<file path="config.mk">
export PLATFORM = ihp-sg13g2
export DESIGN_NAME = coe_loader
export DESIGN_NICKNAME = d
export VERILOG_FILES = /design/src/rtl/coe_loader.sv
export SDC_FILE = /design/constraint.sdc
export NUM_CORES = 1
export LEC_CHECK = 0
export BUFFER_PORTS_ARGS = -buffer_cell sg13g2_buf_2
export CAP_MARGIN = 20
export CORE_ASPECT_RATIO = 1.5
export CORE_MARGIN = 24
export CORE_UTILIZATION = 60
export DETAILED_ROUTE_END_ITERATION = 10
export GPL_ROUTABILITY_DRIVEN = 1
export MAX_ROUTING_LAYER = Metal4
export PLACE_DENSITY = 0.84
export SETUP_SLACK_MARGIN = 0.02
export SYNTH_ARGS = -nofsm -noshare
export SYNTH_HDL_FRONTEND = slang
export SYNTH_SLANG_ARGS = --single-unit
export TNS_END_PERCENT = 30
</file>
<file path="constraint.sdc">
create_clock -name iFpgaClock -period 2.8 [get_ports iFpgaClock]
set_input_delay 0.28 -clock iFpgaClock [delete_from_list [all_inputs] [get_ports iFpgaClock]]
set_output_delay 0.28 -clock iFpgaClock [all_outputs]
set_load 0.1 [all_outputs]
</file>
<file path="src/rtl/coe_loader.sv">
// Receives framed memory images over a UART byte stream and writes them into one of REGIONS memories.
// Define COE_LOADER_CHECKSUM_EN to require a trailing XOR checksum byte after each frame.
module coe_loader #(
    parameter int DATA_W  = 32,
    parameter int ADDR_W  = 14,
    parameter int REGIONS = 2,
    parameter int GAP_CYC = 1_000_000
) (
    input  logic               iFpgaClock,
    input  logic               iFpgaResetN,
    input  logic               iStartLoad,
    input  logic               iRxValid,
    input  logic [7:0]         iRxByte,
    output logic [REGIONS-1:0] oWriteEnable,
    output logic [ADDR_W-1:0]  oWriteAddress,
    output logic [DATA_W-1:0]  oWriteData,
    output logic               oCpuHold,
    output logic               oDone,
    output logic               oError
);

    // state      | meaning
    // IDLE       | after reset, CPU released, waiting for iStartLoad
    // HDR_REGION | waiting for region byte (0xFF ends the session)
    // HDR_CNT_HI | waiting for word count high byte
    // HDR_CNT_LO | waiting for word count low byte
    // DATA       | assembling words LSB first and writing them
    // CHECK      | waiting for the frame XOR checksum byte
    // DONE       | session finished cleanly, CPU released
    // ERROR      | session failed, CPU held until a new session succeeds
    typedef enum logic [2:0] {
        IDLE, HDR_REGION, HDR_CNT_HI, HDR_CNT_LO, DATA, CHECK, DONE, ERROR
    } state_t;

    localparam int BYTES = DATA_W / 8;
    localparam int BI_W  = (BYTES > 1) ? $clog2(BYTES) : 1;
    localparam int REG_W = (REGIONS > 1) ? $clog2(REGIONS) : 1;
    localparam int GAP_W = $clog2(GAP_CYC + 1);

    localparam logic [16:0]      MAX_WORDS = 17'(1) << ADDR_W;
    localparam logic [GAP_W-1:0] GAP_LOAD  = GAP_W'(GAP_CYC - 1);
    localparam logic [BI_W-1:0]  LAST_BYTE = BI_W'(BYTES - 1);
`ifdef COE_LOADER_CHECKSUM_EN
    localparam state_t AFTER_DATA = CHECK;
`else
    localparam state_t AFTER_DATA = HDR_REGION;
`endif

    state_t             state;
    logic [REG_W-1:0]   region;
    logic [7:0]         cntHi;
    logic [16:0]        wordsLeft;
    logic [ADDR_W-1:0]  wordAddr;
    logic [BI_W-1:0]    byteIdx;
    logic [DATA_W-1:0]  wordBuf;
    logic [GAP_W-1:0]   gapCnt;
`ifdef COE_LOADER_CHECKSUM_EN
    logic [7:0]         csum;
`endif

    logic [16:0]        frameCount;
    logic [DATA_W-1:0]  nextWord;

    assign frameCount = {1'b0, cntHi, iRxByte};

    always_comb begin
        nextWord = wordBuf;
        nextWord[{byteIdx, 3'b000} +: 8] = iRxByte;
    end

    always_ff @(posedge iFpgaClock or negedge iFpgaResetN) begin
        if (!iFpgaResetN) begin
            state         <= IDLE;
            region        <= '0;
            cntHi         <= '0;
            wordsLeft     <= '0;
            wordAddr      <= '0;
            byteIdx       <= '0;
            wordBuf       <= '0;
            gapCnt        <= '0;
`ifdef COE_LOADER_CHECKSUM_EN
            csum          <= '0;
`endif
            oWriteEnable  <= '0;
            oWriteAddress <= '0;
            oWriteData    <= '0;
            oCpuHold      <= 1'b0;
            oDone         <= 1'b0;
            oError        <= 1'b0;
        end else begin
            oWriteEnable <= '0;
            case (state)
                IDLE, DONE, ERROR: begin
                    if (iStartLoad) begin
                        state    <= HDR_REGION;
                        oDone    <= 1'b0;
                        oError   <= 1'b0;
                        oCpuHold <= 1'b1;
                    end
                end
                HDR_REGION: begin
                    if (iRxValid) begin
                        gapCnt   <= GAP_LOAD;
                        wordAddr <= '0;
                        byteIdx  <= '0;
`ifdef COE_LOADER_CHECKSUM_EN
                        csum     <= iRxByte;
`endif
                        if (iRxByte == 8'hFF) begin
                            state    <= DONE;
                            oDone    <= 1'b1;
                            oCpuHold <= 1'b0;
                        end else if (iRxByte < 8'(REGIONS)) begin
                            region <= REG_W'(iRxByte);
                            state  <= HDR_CNT_HI;
                        end else begin
                            state  <= ERROR;
                            oError <= 1'b1;
                        end
                    end
                end
                default: begin
                    // Mid-frame states: every byte reloads the gap timer.
                    if (iRxValid) begin
                        gapCnt <= GAP_LOAD;
`ifdef COE_LOADER_CHECKSUM_EN
                        csum   <= csum ^ iRxByte;
`endif
                        case (state)
                            HDR_CNT_HI: begin
                                cntHi <= iRxByte;
                                state <= HDR_CNT_LO;
                            end
                            HDR_CNT_LO: begin
                                if (frameCount > MAX_WORDS) begin
                                    state  <= ERROR;
                                    oError <= 1'b1;
                                end else if (frameCount == 17'd0) begin
                                    state <= AFTER_DATA;
                                end else begin
                                    wordsLeft <= frameCount;
                                    state     <= DATA;
                                end
                            end
                            DATA: begin
                                wordBuf <= nextWord;
                                if (byteIdx == LAST_BYTE) begin
                                    byteIdx       <= '0;
                                    oWriteEnable  <= REGIONS'(1) << region;
                                    oWriteAddress <= wordAddr;
                                    oWriteData    <= nextWord;
                                    wordAddr      <= wordAddr + 1'b1;
                                    wordsLeft     <= wordsLeft - 1'b1;
                                    if (wordsLeft == 17'd1) state <= AFTER_DATA;
                                end else begin
                                    byteIdx <= byteIdx + 1'b1;
                                end
                            end
                            CHECK: begin
`ifdef COE_LOADER_CHECKSUM_EN
                                if (iRxByte == csum) begin
                                    state <= HDR_REGION;
                                end else begin
                                    state  <= ERROR;
                                    oError <= 1'b1;
                                end
`else
                                state <= HDR_REGION;
`endif
                            end
                            default: ;
                        endcase
                    end else if (gapCnt == '0) begin
                        state  <= ERROR;
                        oError <= 1'b1;
                    end else begin
                        gapCnt <= gapCnt - 1'b1;
                    end
                end
            endcase
        end
    end

endmodule

</file>
Yosys cells after proc, flatten, opt, wreduce, memory -nomap -nowiden --
Cells that the tools add are included.
Word-level totals: flip-flop bits (word level) 148, bits in latches 0, RAM bits 0, bits in read-only memories 0, bits of input ports 12, output and inout port bits 51, word-level logic and storage cells 123, memories kept 0
Cells by class: add/sub/neg operators 5, multiply operators 0, divide/modulo/power cells 0, magnitude comparators 2, equal/unequal tests 24, shift operators 3, multiplexer cells 51, bitwise gates (word level) 3, reductions and logical operators 21
Operators with widths (number):
- $mux 20 | 3
- $mux 14 | 4
- $mux 17 | 3
- $pmux 20 s2 | 1
- $pmux 17 s2 | 1
- $bwmux 32 | 1
- $shift 8x7->32 const A | 1
- $shiftx 8x7->32 | 1
- $mux 3 | 10
- $pmux 14 s2 | 1
- $logic_not 20->1 | 1
- $sub 20x1->20 const B | 1
- $ne 2x2->1 const B | 9
- $eq 17x1->1 const B | 1
- $logic_not 17->1 | 1
- $sub 17x1->17 const B | 1
- $gt 16x15->1 const B | 1
- $mux 2 | 8
- $reduce_and 4->1 | 4
- $add 14x1->14 const B | 1
- $mux 1 | 13
- $eq 3x3->1 const B | 4
- $pmux 3 s4 | 1
- $reduce_and 3->1 | 4
- other kinds (22) | 33

Longest topological paths before layout --
Gate-level depths: netlist (run 1).
word-level depth 6, mapped depth 9, depth with buffers taken out 6

Worst setup path after synthesis (run 1) --
OpenSTA, ideal clock, no wires.
path kind input-to-reg, from in iRxByte[5], to reg wordsLeft[13], setup time 0.138 ns, arrival 1.267 ns, data required time 2.662 ns, slack 1.395 ns, stages on the path 8, buffers on the path 2, cell sequence buf_2 -> nor4_2 -> nand4_1 -> xnor2_1 -> o21ai_1 -> buf_2 -> nand2_1 -> a221oi_1
Between the ends: cells in the longest elaborated chain, start to end 3
Ends and longest elaborated chain:
- start: declaration | line 13 | input logic [7:0] iRxByte,
- $gt 16x15->1 or $logic_not 17->1 (tied branches) | line 135, 138
- $ne 2x2->1 (no line)
- $reduce_and 6->1 (no line) (*)
- end signal: assignment | line 141 | wordsLeft <= frameCount;
- end signal: assignment | line 153 | wordsLeft <= wordsLeft - 1'b1;
- end: declaration | line 52 | logic [16:0] wordsLeft;
Mark *: on every way between the ends. The rest lies on a longest branch, timed or not. A chain may end at the register's enable or synchronous reset.

Final worst setup path (run 1) --
from reg state[0], to reg wordsLeft[1]
Between the ends: cells in the longest elaborated chain, start to end 4
Ends and longest elaborated chain:
- start: declaration | line 49 | state_t state;
- start signal: assignment | line 73 | state <= IDLE;
- start signal: assignment | line 95 | state <= HDR_REGION;
- start signal: assignment | line 110 | state <= DONE;
- $eq 3x1->1, or another cell as far along | line 92 | case (state)
- $reduce_or 4->1 (no line)
- $not 1->1 (no line)
- $reduce_and 6->1 (no line)
Several ways; a longest one is shown, not always the timed one.

==> impl_metrics.json, run 1 <==
{
  "status": "finished with violations",
  "violations": "fanout limit",
  "hold_buffers": 0,
  "ir_worst_vdd_mv": 6.89,
  "firstDrtPassIters": 4,
  "p_int_mw": 5.13,
  "via_count": 5056,
  "area_growth_pct": 18.7,
  "design.core.area_sq_um": 18800,
  "hold_ws_ps": 145,
  "cts_made_buffers": 49,
  "hold_viol": 0,
  "crit_required_ps": 3020,
  "route.detailed.drc": 0,
  "ctsLongestPathBuffers": 3,
  "synth_compound_area_share_pct": 8.95,
  "fillers": 734,
  "crit_path_start_kind": "register",
  "synth_mux_area_share_pct": 11.7,
  "cts_tree": "built",
  "synthesis.area_sq_um": 11600,
  "power.density_nw_per_um2": 472,
  "antenna_left": 0,
  "cts_setup_buffers": 0,
  "fin_crit_ps": 1900,
  "r2r_start": "state[0]$_DFFE_PN0P_",
  "antenna_found_initial": 0,
  "relSlewSlack_pct": 79.0,
  "period_share_pct": 67.7,
  "yosys_warnings": 1,
  "clock_skew_ps": 10.7,
  "crit_fanout": 8,
  "worst_pin_slew_ps": 526,
  "finalWeightedCongestion": 0.680,
  "wire_per_inst_um": 30.2,
  "cp.arrival_ps": 2120,
  "critical_path_class": "register to register",
  "finalWirelength_mm": 21.9,
  "synth_top_cell_by_area": "dfrbpq_1",
  "dp.cells": 664,
  "rsz0062_at_grt": "no",
  "avgSynthCellArea_sq_um": 19.6,
  "crit_path_end_kind": "register",
  "stdcell_count": 725,
  "drv_fanout": 1,
  "synth-xor-area-share_pct": 1.50,
  "drt_iter0_markers": 432,
  "synth_nets": 604,
  "p_leak_nw": 434,
  "io_buffers": 62,
  "clk_root_buffer_cell": "buf_8",
  "reg2reg_slack_ps": 900,
  "holdCritStartpoint": "iRxByte[1]",
  "finalSetupTns_ps": 0,
  "drive_above_1_share_pct": 16.0,
  "holdPathEnd": "wordBuf[1]$_DFFE_PN0P_",
  "cts_resized": 0,
  "synth_comb_area_leader": "simple AND/OR/NAND/NOR gates",
  "grt_max_degree": 17,
  "power_frac_clock_pct": 37.3,
  "first_global_vias": 4991,
  "p_sw_share_pct": 21.2,
  "r2r-end": "wordsLeft[1]$_DFFE_PN0P_",
  "syn_inst": 592,
  "clk_latency_ps": 370,
  "cts_max_level": 5,
  "cts_sinks": 140,
  "slew_viol_final": 0,
  "die_area_sq_um": 35300,
  "die_h_um": 219,
  "yosys.area.top_type_share_pct": 59.0,
  "start_util_pct": 61.7,
  "dpl.hpwl_mm": 15.9,
  "yosys-top-cells-area": "dfrbpq_1 (59%), mux2_1 (12%), o21ai_1 (5.1%), nor2_1 (3.0%), nand2_1 (2.9%)",
  "synth_seq_cells": 140,
  "seq_power_share_pct": 50.6,
  "num-nets-final": 727,
  "grt_pass1_wl_mm": 34.6,
  "ff2ff_path_depth": 8,
  "hp-class": "primary input to register",
  "finalSetupViolations": 0,
  "fin_util_pct": 73.3,
  "whs_path_depth": 2,
  "p_total_mw": 6.51,
  "rows": 44,
  "die-width_um": 162,
  "yosys.area_share.simple_pct": 15.2,
  "power_switching_mw": 1.38,
  "io_pins": 63,
  "gr-usage-all-layers_pct": 11.7,
  "n_tap_cell": 0,
  "combinationalPowerShare_pct": 12.1,
  "clk_pin_slew_worst_paths_ps": 30,
  "maxCapViolCount": 0,
  "n_antenna_cell": 0,
  "synth.distinct_cells": 29,
  "grt_overflow": 0,
  "ys_seq_area_share_pct": 59.0,
  "clock.fmax_mhz": 527,
  "vias_per_cell": 6.97
}
-- registers in the layout, summed over array words and instances (netlist names), 3 cells and up --
register,flops
cntHi,8
oWriteAddress,14
oWriteData,32
state,3
gapCnt,20
wordAddr,14
wordsLeft,17
wordBuf,24
-- worst max-delay path by stage --
stage	start	to	slack [ps]	cells after the start
2_1_floorplan	iRxByte[5]	wordsLeft[13]$_DFFE_PN0P_	1390	8
3_3_place_gp	iRxValid	oWriteData[16]$_DFFE_PN0P_	1040	7
3_5_place_dp	iRxValid	wordAddr[9]$_DFFE_PN0P_	940	7
4_1_cts	state[0]$_DFFE_PN0P_	wordsLeft[1]$_DFFE_PN0P_	940	8
5_1_grt	state[0]$_DFFE_PN0P_	wordsLeft[1]$_DFFE_PN0P_	790	8
6_report	state[0]$_DFFE_PN0P_	wordsLeft[1]$_DFFE_PN0P_	900	8
-- kinds of logic after synthesis --
| logic type | count (synthesis) |
|---|---|
| compound gates | 107 |
| xor+xnor | 12 |
| buf+inv | 59 |
| flops | 140 |
| mux | 75 |
| simple gates | 199 |
-- critical path, stage by stage (launching register included) --
cell      delay, ps
dfrbpq_1        220
buf_1           150
nand2b_1        170
nor3_1          450
buf_1           280
buf_1           200
nand2_1         110
a21oi_1         120
a221oi_1         50
-- Yosys cell counts --
| cell type | instances |
|---|---|
| a221oi_1 | 5 |
| nor2_1 | 48 |
| and4_1 | 4 |
| nand4_1 | 13 |
| xnor2_1 | 5 |
| xor2_1 | 7 |
| or2_1 | 6 |
| dfrbpq_1 | 140 |
| and3_2 | 2 |
| a22oi_1 | 4 |
| a21oi_1 | 23 |
| nand3_1 | 11 |
| o21ai_1 | 65 |
| and3_1 | 4 |
| and2_1 | 10 |
| nor4_1 | 13 |
| nand2b_1 | 7 |
| buf_2 | 15 |
| nor3_1 | 18 |
| a21o_1 | 10 |
| inv_1 | 21 |
| buf_1 | 22 |
| nor2b_1 | 8 |
| nor4_2 | 2 |
| or3_1 | 4 |
| mux2_1 | 75 |
| nand2_1 | 47 |
| buf_4 | 1 |
| nand3b_1 | 2 |
-- cell usage in the layout, fill, tap and decap left out --
cell      netlist  final
nand2b_1        7      7
nor3_1         18     18
buf_2          15     63
inv_1          21     33
xnor2_1         5      5
or3_1           4      4
nor4_1         13     13
nor2_1         48     48
a21o_1         10     10
nand3b_1        2      2
a21oi_1        23     23
buf_1          22     47
nor2b_1         8      8
and4_1          4      4
nand2_1        47     47
or2_1           6      6
and2_1         10     10
buf_8           0     33
a221oi_1        5      5
xor2_1          7      7
nand3_1        11     11
nand4_1        13     13
and3_1          4      4
mux2_1         75     75
buf_16          0     16
and3_2          2      2
o21ai_1        65     65
nor4_2          2      2
a22oi_1         4      4
dfrbpq_1      140    140
-- area by class of cell --
class	instances	area (sq um)	share of cell area, %
inverter	21	114	0.828
sequential	140	6860	49.7
timing repair buffer	110	913	6.61
clock inverter	12	65.3	0.473
multi-input combinational	393	4350	31.5
clock buffer	49	1500	10.9
-- power groups by stage --
| stage | sequential [mW] | combinational [mW] | clock (mW) |
|---|---|---|---|
| floorplan | 3.32 | 0.538 | 0 |
| detailed placement | 3.31 | 0.773 | 0 |
| CTS | 3.29 | 0.781 | 2.43 |
| finish | 3.30 | 0.789 | 2.43 |
| global route | 3.32 | 0.867 | 2.53 |
| global placement | 3.30 | 0.741 | 0 |
-- routing by layer --
layer	up-vias	GRT usage (%)	wire [um]
Metal5	-	-	0
Metal4	0	0.279	992
Metal3	195	11.6	8640
Metal2	2409	23.4	12300
Metal1	2452	-	-
-- metrics by stage --
stage	instance area, sq um	worst slack [ps]
final	13800	904
after detailed placement	12200	941
after global placement	12200	1040
after CTS	13800	938
after global routing	13800	786
after floorplan	11600	1390
(Power assumes the default switching activity.)
==> run 2, diff against run 1 <==
- CORE_UTILIZATION: 60 -> 58
- PLACE_DENSITY: 0.84 -> 0.82
- clock period: 2.8 -> 1.75 ns (I/O delays scaled with it)
==> run 2 against run 1 <==
Net effect: the flow still finishes with violations (fanout limit); final cell count up 2.5%; first-iteration DRC count down 29%; fmax up 18%; die area up 2.6%; clock power up 59%; register-to-register slack worse by 750 ps; clock-buffer cell count unchanged; combinational power up 66%; via count up 0.53%; clock skew up 1.2 ps; hold slack worse by 110 ps; flip-flop and latch count unchanged; critical path type unchanged; largest cell class unchanged.
==> impl_metrics.json, run 2 (synthesis results as in run 1) <==
{
  "drt_iter0_markers": 308,
  "ctsLongestPathBuffers": 3,
  "stdcell_count": 743,
  "fillers": 776,
  "power.density_nw_per_um2": 749,
  "power_frac_clock_pct": 36.9,
  "clk_latency_ps": 370,
  "final_common_cell": "dfrbpq_1",
  "io_buffers": 62,
  "cts_tree": "built",
  "crit_path_end_kind": "register",
  "finalSetupTns_ps": 0,
  "rows": 45,
  "dp.cells": 680,
  "design.core.area_sq_um": 19600,
  "crit_slowest_cell": "nor4_1",
  "cts_resized": 0,
  "grt_pass1_wl_mm": 36.1,
  "whs_path_depth": 2,
  "via_count": 5083,
  "clk_pin_slew_worst_paths_ps": 30,
  "status": "finished with violations",
  "crit_fanout": 7,
  "finalSetupViolations": 0,
  "num-nets-final": 745,
  "crit_path_start_kind": "register",
  "combinationalPowerShare_pct": 12.5,
  "die-width_um": 164,
  "violations": "fanout limit",
  "reg_top3": "oWriteData x32, wordBuf x24, gapCnt x20",
  "drive_above_1_share_pct": 15.9,
  "hold_ws_ps": 34.8,
  "n_antenna_cell": 0,
  "die_area_sq_um": 36200,
  "vias_per_cell": 6.84,
  "antenna_found_initial": 0,
  "p_leak_nw": 476,
  "finalWirelength_mm": 23.0,
  "firstDrtPassIters": 5,
  "crit_family": "simple AND/OR/NAND/NOR gates",
  "holdCritStartpoint": "iRxByte[1]",
  "critical_path_class": "register to register",
  "hold_buffers": 0,
  "cts_made_buffers": 49,
  "die_h_um": 221,
  "relSlewSlack_pct": 86.7,
  "gr-usage-all-layers_pct": 12.1,
  "io_pins": 63,
  "route.detailed.drc": 0,
  "r2r_start": "cntHi[5]$_DFFE_PN0P_",
  "maxCapViolCount": 0,
  "clock.fmax_mhz": 625,
  "power_switching_mw": 2.23,
  "finalWeightedCongestion": 0.673,
  "p_int_mw": 8.22,
  "ff2ff_path_depth": 7,
  "crit_required_ps": 1980,
  "area_growth_pct": 19.9,
  "crit_start": "cntHi[5]$_DFFE_PN0P_",
  "clk_root_buffer_cell": "buf_8",
  "grt_overflow": 0,
  "path_buf_inv": 1,
  "fin_util_pct": 71.1,
  "largest_reg_flops": 32,
  "reg2reg_slack_ps": 150,
  "seq_power_share_pct": 50.6,
  "hold_viol": 0,
  "max_stage_delay_ps": 240,
  "start_util_pct": 59.4,
  "holdPathEnd": "wordBuf[1]$_DFFE_PN0P_",
  "clock_skew_ps": 11.8,
  "antenna_left": 0,
  "fin_crit_ps": 1600,
  "slew_viol_final": 0,
  "grt_max_degree": 17,
  "dpl.hpwl_mm": 16.4,
  "hp-class": "primary input to register",
  "crit_path_cell_trace": "nor4_1 -> nand4_1 -> xnor2_1 -> or2_1 -> buf_1 -> o21ai_1 -> a21oi_1",
  "cts_sinks": 140,
  "wire_per_inst_um": 30.9,
  "final_cell_mix": "dfrbpq_1 (140), mux2_1 (75), o21ai_1 (65)",
  "first_global_vias": 5036,
  "p_total_mw": 10.4,
  "n_tap_cell": 0,
  "cts_max_level": 5,
  "top_register": "oWriteData",
  "p_sw_share_pct": 21.3,
  "period_share_pct": 91.5,
  "r2r-end": "wordsLeft[12]$_DFFE_PN0P_",
  "rsz0062_at_grt": "no",
  "cp.arrival_ps": 1830,
  "worst_pin_slew_ps": 334,
  "drv_fanout": 1,
  "ir_worst_vdd_mv": 15.3
}
-- run 2: cell types whose count changed in the layout (fill, tap and decap cells not counted) --
cell   previous run  this run
buf_4             0         1
buf_1            47        63
buf_2            63        64
-- run 2: what timing repair did --
| action | CTS | global route |
|---|---|---|
| setup endpoints to repair | 3 | 8 |
| setup buffers | 1 | 1 |
| pin swaps | 1 | 1 |
-- run 2: how the worst max path moves through the flow --
stage                                end  cells past startpoint
2_1_floorplan       state[1]$_DFFE_PN0P_                      7
3_3_place_gp    wordsLeft[4]$_DFFE_PN0P_                      7
3_5_place_dp    wordsLeft[3]$_DFFE_PN0P_                      7
4_1_cts        wordsLeft[12]$_DFFE_PN0P_                      7
5_1_grt        wordsLeft[12]$_DFFE_PN0P_                      7
6_report       wordsLeft[12]$_DFFE_PN0P_                      7
-- run 2: final cells by class --
type	instances	area, sq um	share of cell area, %
sequential	140	6860	49.2
clock inverter	12	65.3	0.469
clock buffer	49	1500	10.8
multi-input combinational	393	4350	31.2
timing repair buffer	128	1050	7.55
inverter	21	114	0.820
-- run 2: power by group through the flow --
stage                     Combinational [mW]  Sequential [mW]  Clock, mW
after floorplan                        0.861             5.30          0
after global placement                  1.21             5.28          0
after detailed placement                1.26             5.30          0
after CTS                               1.29             5.28       3.88
after global routing                    1.43             5.33       4.03
final                                   1.31             5.29       3.86
-- run 2: stage by stage --
| stage | worst slack (ps) | area [sq um] |
|---|---|---|
| 3_5_place_dp | 103 | 12400 |
| 6_report | 149 | 13900 |
| 4_1_cts | 69.0 | 13900 |
| 2_1_floorplan | 368 | 11600 |
| 5_1_grt | 46.6 | 13900 |
| 3_3_place_gp | 158 | 12400 |
-- run 2: layer usage --
metal | up-vias | GRT usage (%) | routed length (um)
Metal1 | 2493 | - | -
Metal2 | 2378 | 24.8 | 12900
Metal3 | 212 | 11.5 | 8830
Metal4 | 0 | 0.238 | 1260
Metal5 | - | - | 0
==> run 3, diff against run 2 <==
- BUFFER_PORTS_ARGS: -buffer_cell sg13g2_buf_2 -> default
- CORE_UTILIZATION: 58 -> 60
- DONT_BUFFER_PORTS: default -> 1
- PLACE_DENSITY: 0.82 -> 0.8
- SKIP_LAST_GASP: default -> 1
==> run 3 against run 2 <==
Net effect: the flow finishes with violations (hold timing, fanout limit); register-to-register slack gained 40 ps; largest power group unchanged; worst setup slack gained 40 ps; via count shrank 6.5%; highest routed layer unchanged; design area shrank 4.6%; combinational power shrank 15%.
==> impl_metrics.json, run 3 (synthesis results as in run 1) <==
{
  "dpl_worst_slack_ps": 146,
  "power.density_nw_per_um2": 780,
  "relSlewSlack_pct": 81.0,
  "fillers": 740,
  "die_area_sq_um": 35300,
  "setup_ws_ps": 189,
  "violations": "hold timing, fanout limit",
  "crit_start": "state[0]$_DFFE_PN0P_",
  "finalSetupViolations": 0,
  "io_buffers": 0,
  "finalWeightedCongestion": 0.651,
  "dpl_cell_area_sq_um": 11600,
  "cts_made_buffers": 49,
  "cts_max_level": 5,
  "status": "finished with violations",
  "grt_overflow": 0,
  "io_pins": 63,
  "cts_tree": "built",
  "finalWirelength_mm": 21.4,
  "clk_root_buffer_cell": "buf_8",
  "drt_iter0_markers": 314,
  "clock_skew_ps": 17.2,
  "antenna_found_initial": 0,
  "ctsLongestPathBuffers": 3,
  "worst_pin_slew_ps": 475,
  "fin_area_sq_um": 13300,
  "top_register": "oWriteData",
  "drive_above_1_share_pct": 8.66,
  "rsz0062_at_grt": "no",
  "clk_latency_ps": 370,
  "via_count": 4755,
  "firstDrtPassIters": 4,
  "vias_per_cell": 7.23,
  "cp.arrival_ps": 1790,
  "final_common_cell": "dfrbpq_1",
  "final_cell_mix": "dfrbpq_1 (140), mux2_1 (75), o21ai_1 (65)",
  "largest_reg_flops": 32,
  "clk_pin_slew_worst_paths_ps": 20,
  "start_util_pct": 61.7,
  "p_leak_nw": 461,
  "maxCapViolCount": 0,
  "crit_path_end_kind": "register",
  "cts_sinks": 140,
  "num-nets-final": 660,
  "fin_crit_ps": 1560,
  "grt_max_degree": 140,
  "dpl.hpwl_mm": 13.9,
  "wire_per_inst_um": 32.5,
  "clock.fmax_mhz": 640,
  "crit_path_start_kind": "register",
  "crit_required_ps": 1980,
  "gr-usage-all-layers_pct": 11.3,
  "reg_top3": "oWriteData x32, wordBuf x24, gapCnt x20",
  "hold_ws_ps": -65.6,
  "cp-endpoint": "wordsLeft[1]$_DFFE_PN0P_",
  "n_antenna_cell": 0,
  "reg2reg_slack_ps": 190,
  "r2r_start": "state[0]$_DFFE_PN0P_",
  "rows": 44,
  "route.detailed.drc": 0,
  "hold_viol": 47,
  "drv_fanout": 1,
  "crit_fanout": 8,
  "ff2ff_path_depth": 8,
  "die_h_um": 219,
  "critical_path_class": "register to register",
  "ir_worst_vdd_mv": 11.9,
  "slew_viol_final": 0,
  "area_growth_pct": 14.4,
  "antenna_left": 0,
  "n_tap_cell": 0,
  "r2r-end": "wordsLeft[1]$_DFFE_PN0P_",
  "die-width_um": 162,
  "period_share_pct": 89.2,
  "grt_pass1_wl_mm": 32.9,
  "first_global_vias": 4545,
  "cts_resized": 0,
  "hp-class": "primary input to asynchronous set/reset pin",
  "design.core.area_sq_um": 18800,
  "finalSetupTns_ps": 0
}
## run 3: how the worst min path moves through the flow
stage / startpoint / endpoint / cells past startpoint
global route: iFpgaResetN / gapCnt[4]$_DFFE_PN0P_ / 0
global placement: region$_DFFE_PN0P_ / oWriteEnable[0]$_DFF_PN0_ / 1
finish: iFpgaResetN / gapCnt[4]$_DFFE_PN0P_ / 0
detailed placement: region$_DFFE_PN0P_ / oWriteEnable[0]$_DFF_PN0_ / 1
CTS: iFpgaResetN / gapCnt[13]$_DFFE_PN0P_ / 0
floorplan: region$_DFFE_PN0P_ / oWriteEnable[0]$_DFF_PN0_ / 1
## run 3: worst max-delay path, stage by stage, from the launching register on
cell	delay [ps]
dfrbpq_1	210
buf_1	160
nand2b_1	170
nor3_1	230
buf_1	190
buf_1	190
nand2_1	120
a21oi_1	100
a221oi_1	50
## run 3: metal layers
layer	routed length, um	global-route usage [%]
Metal5	0	-
Metal4	1140	0.355
Metal3	8450	11.0
Metal2	11800	22.7
## run 3: final cells by class
type                       instances  area, sq um  area share [%]
inverter                          21          114           0.859
multi-input combinational        393         4350            32.7
clock buffer                      49         1500            11.3
sequential                       140         6860            51.6
timing repair buffer              43          410            3.08
clock inverter                    12         65.3           0.491
## run 3: report_power, final
group | internal [mW] | switching, mW
clock | 2.73 | 1.16
sequential | 5.01 | 0.377
combinational | 0.468 | 0.637
## run 3: timing repair
item / in CTS / in global routing
hold buffers: 10 / 0
setup endpoints to repair: 0 / 5
hold endpoints to repair: 44 / 0
setup buffers: 0 / 2
## run 3: per-stage QoR
step | instances | hold slack [ps] | total power [mW] | util [%]
2_1_floorplan | 592 | 243 | 6.17 | -
5_1_grt | 658 | 0.570 | 10.7 | 70.6
3_3_place_gp | 585 | 267 | 6.39 | 61.3
3_5_place_dp | 585 | 269 | 6.44 | 61.3
6_report | 658 | -65.6 | 10.4 | 70.6
4_1_cts | 656 | 5.80 | 10.4 | 70.5
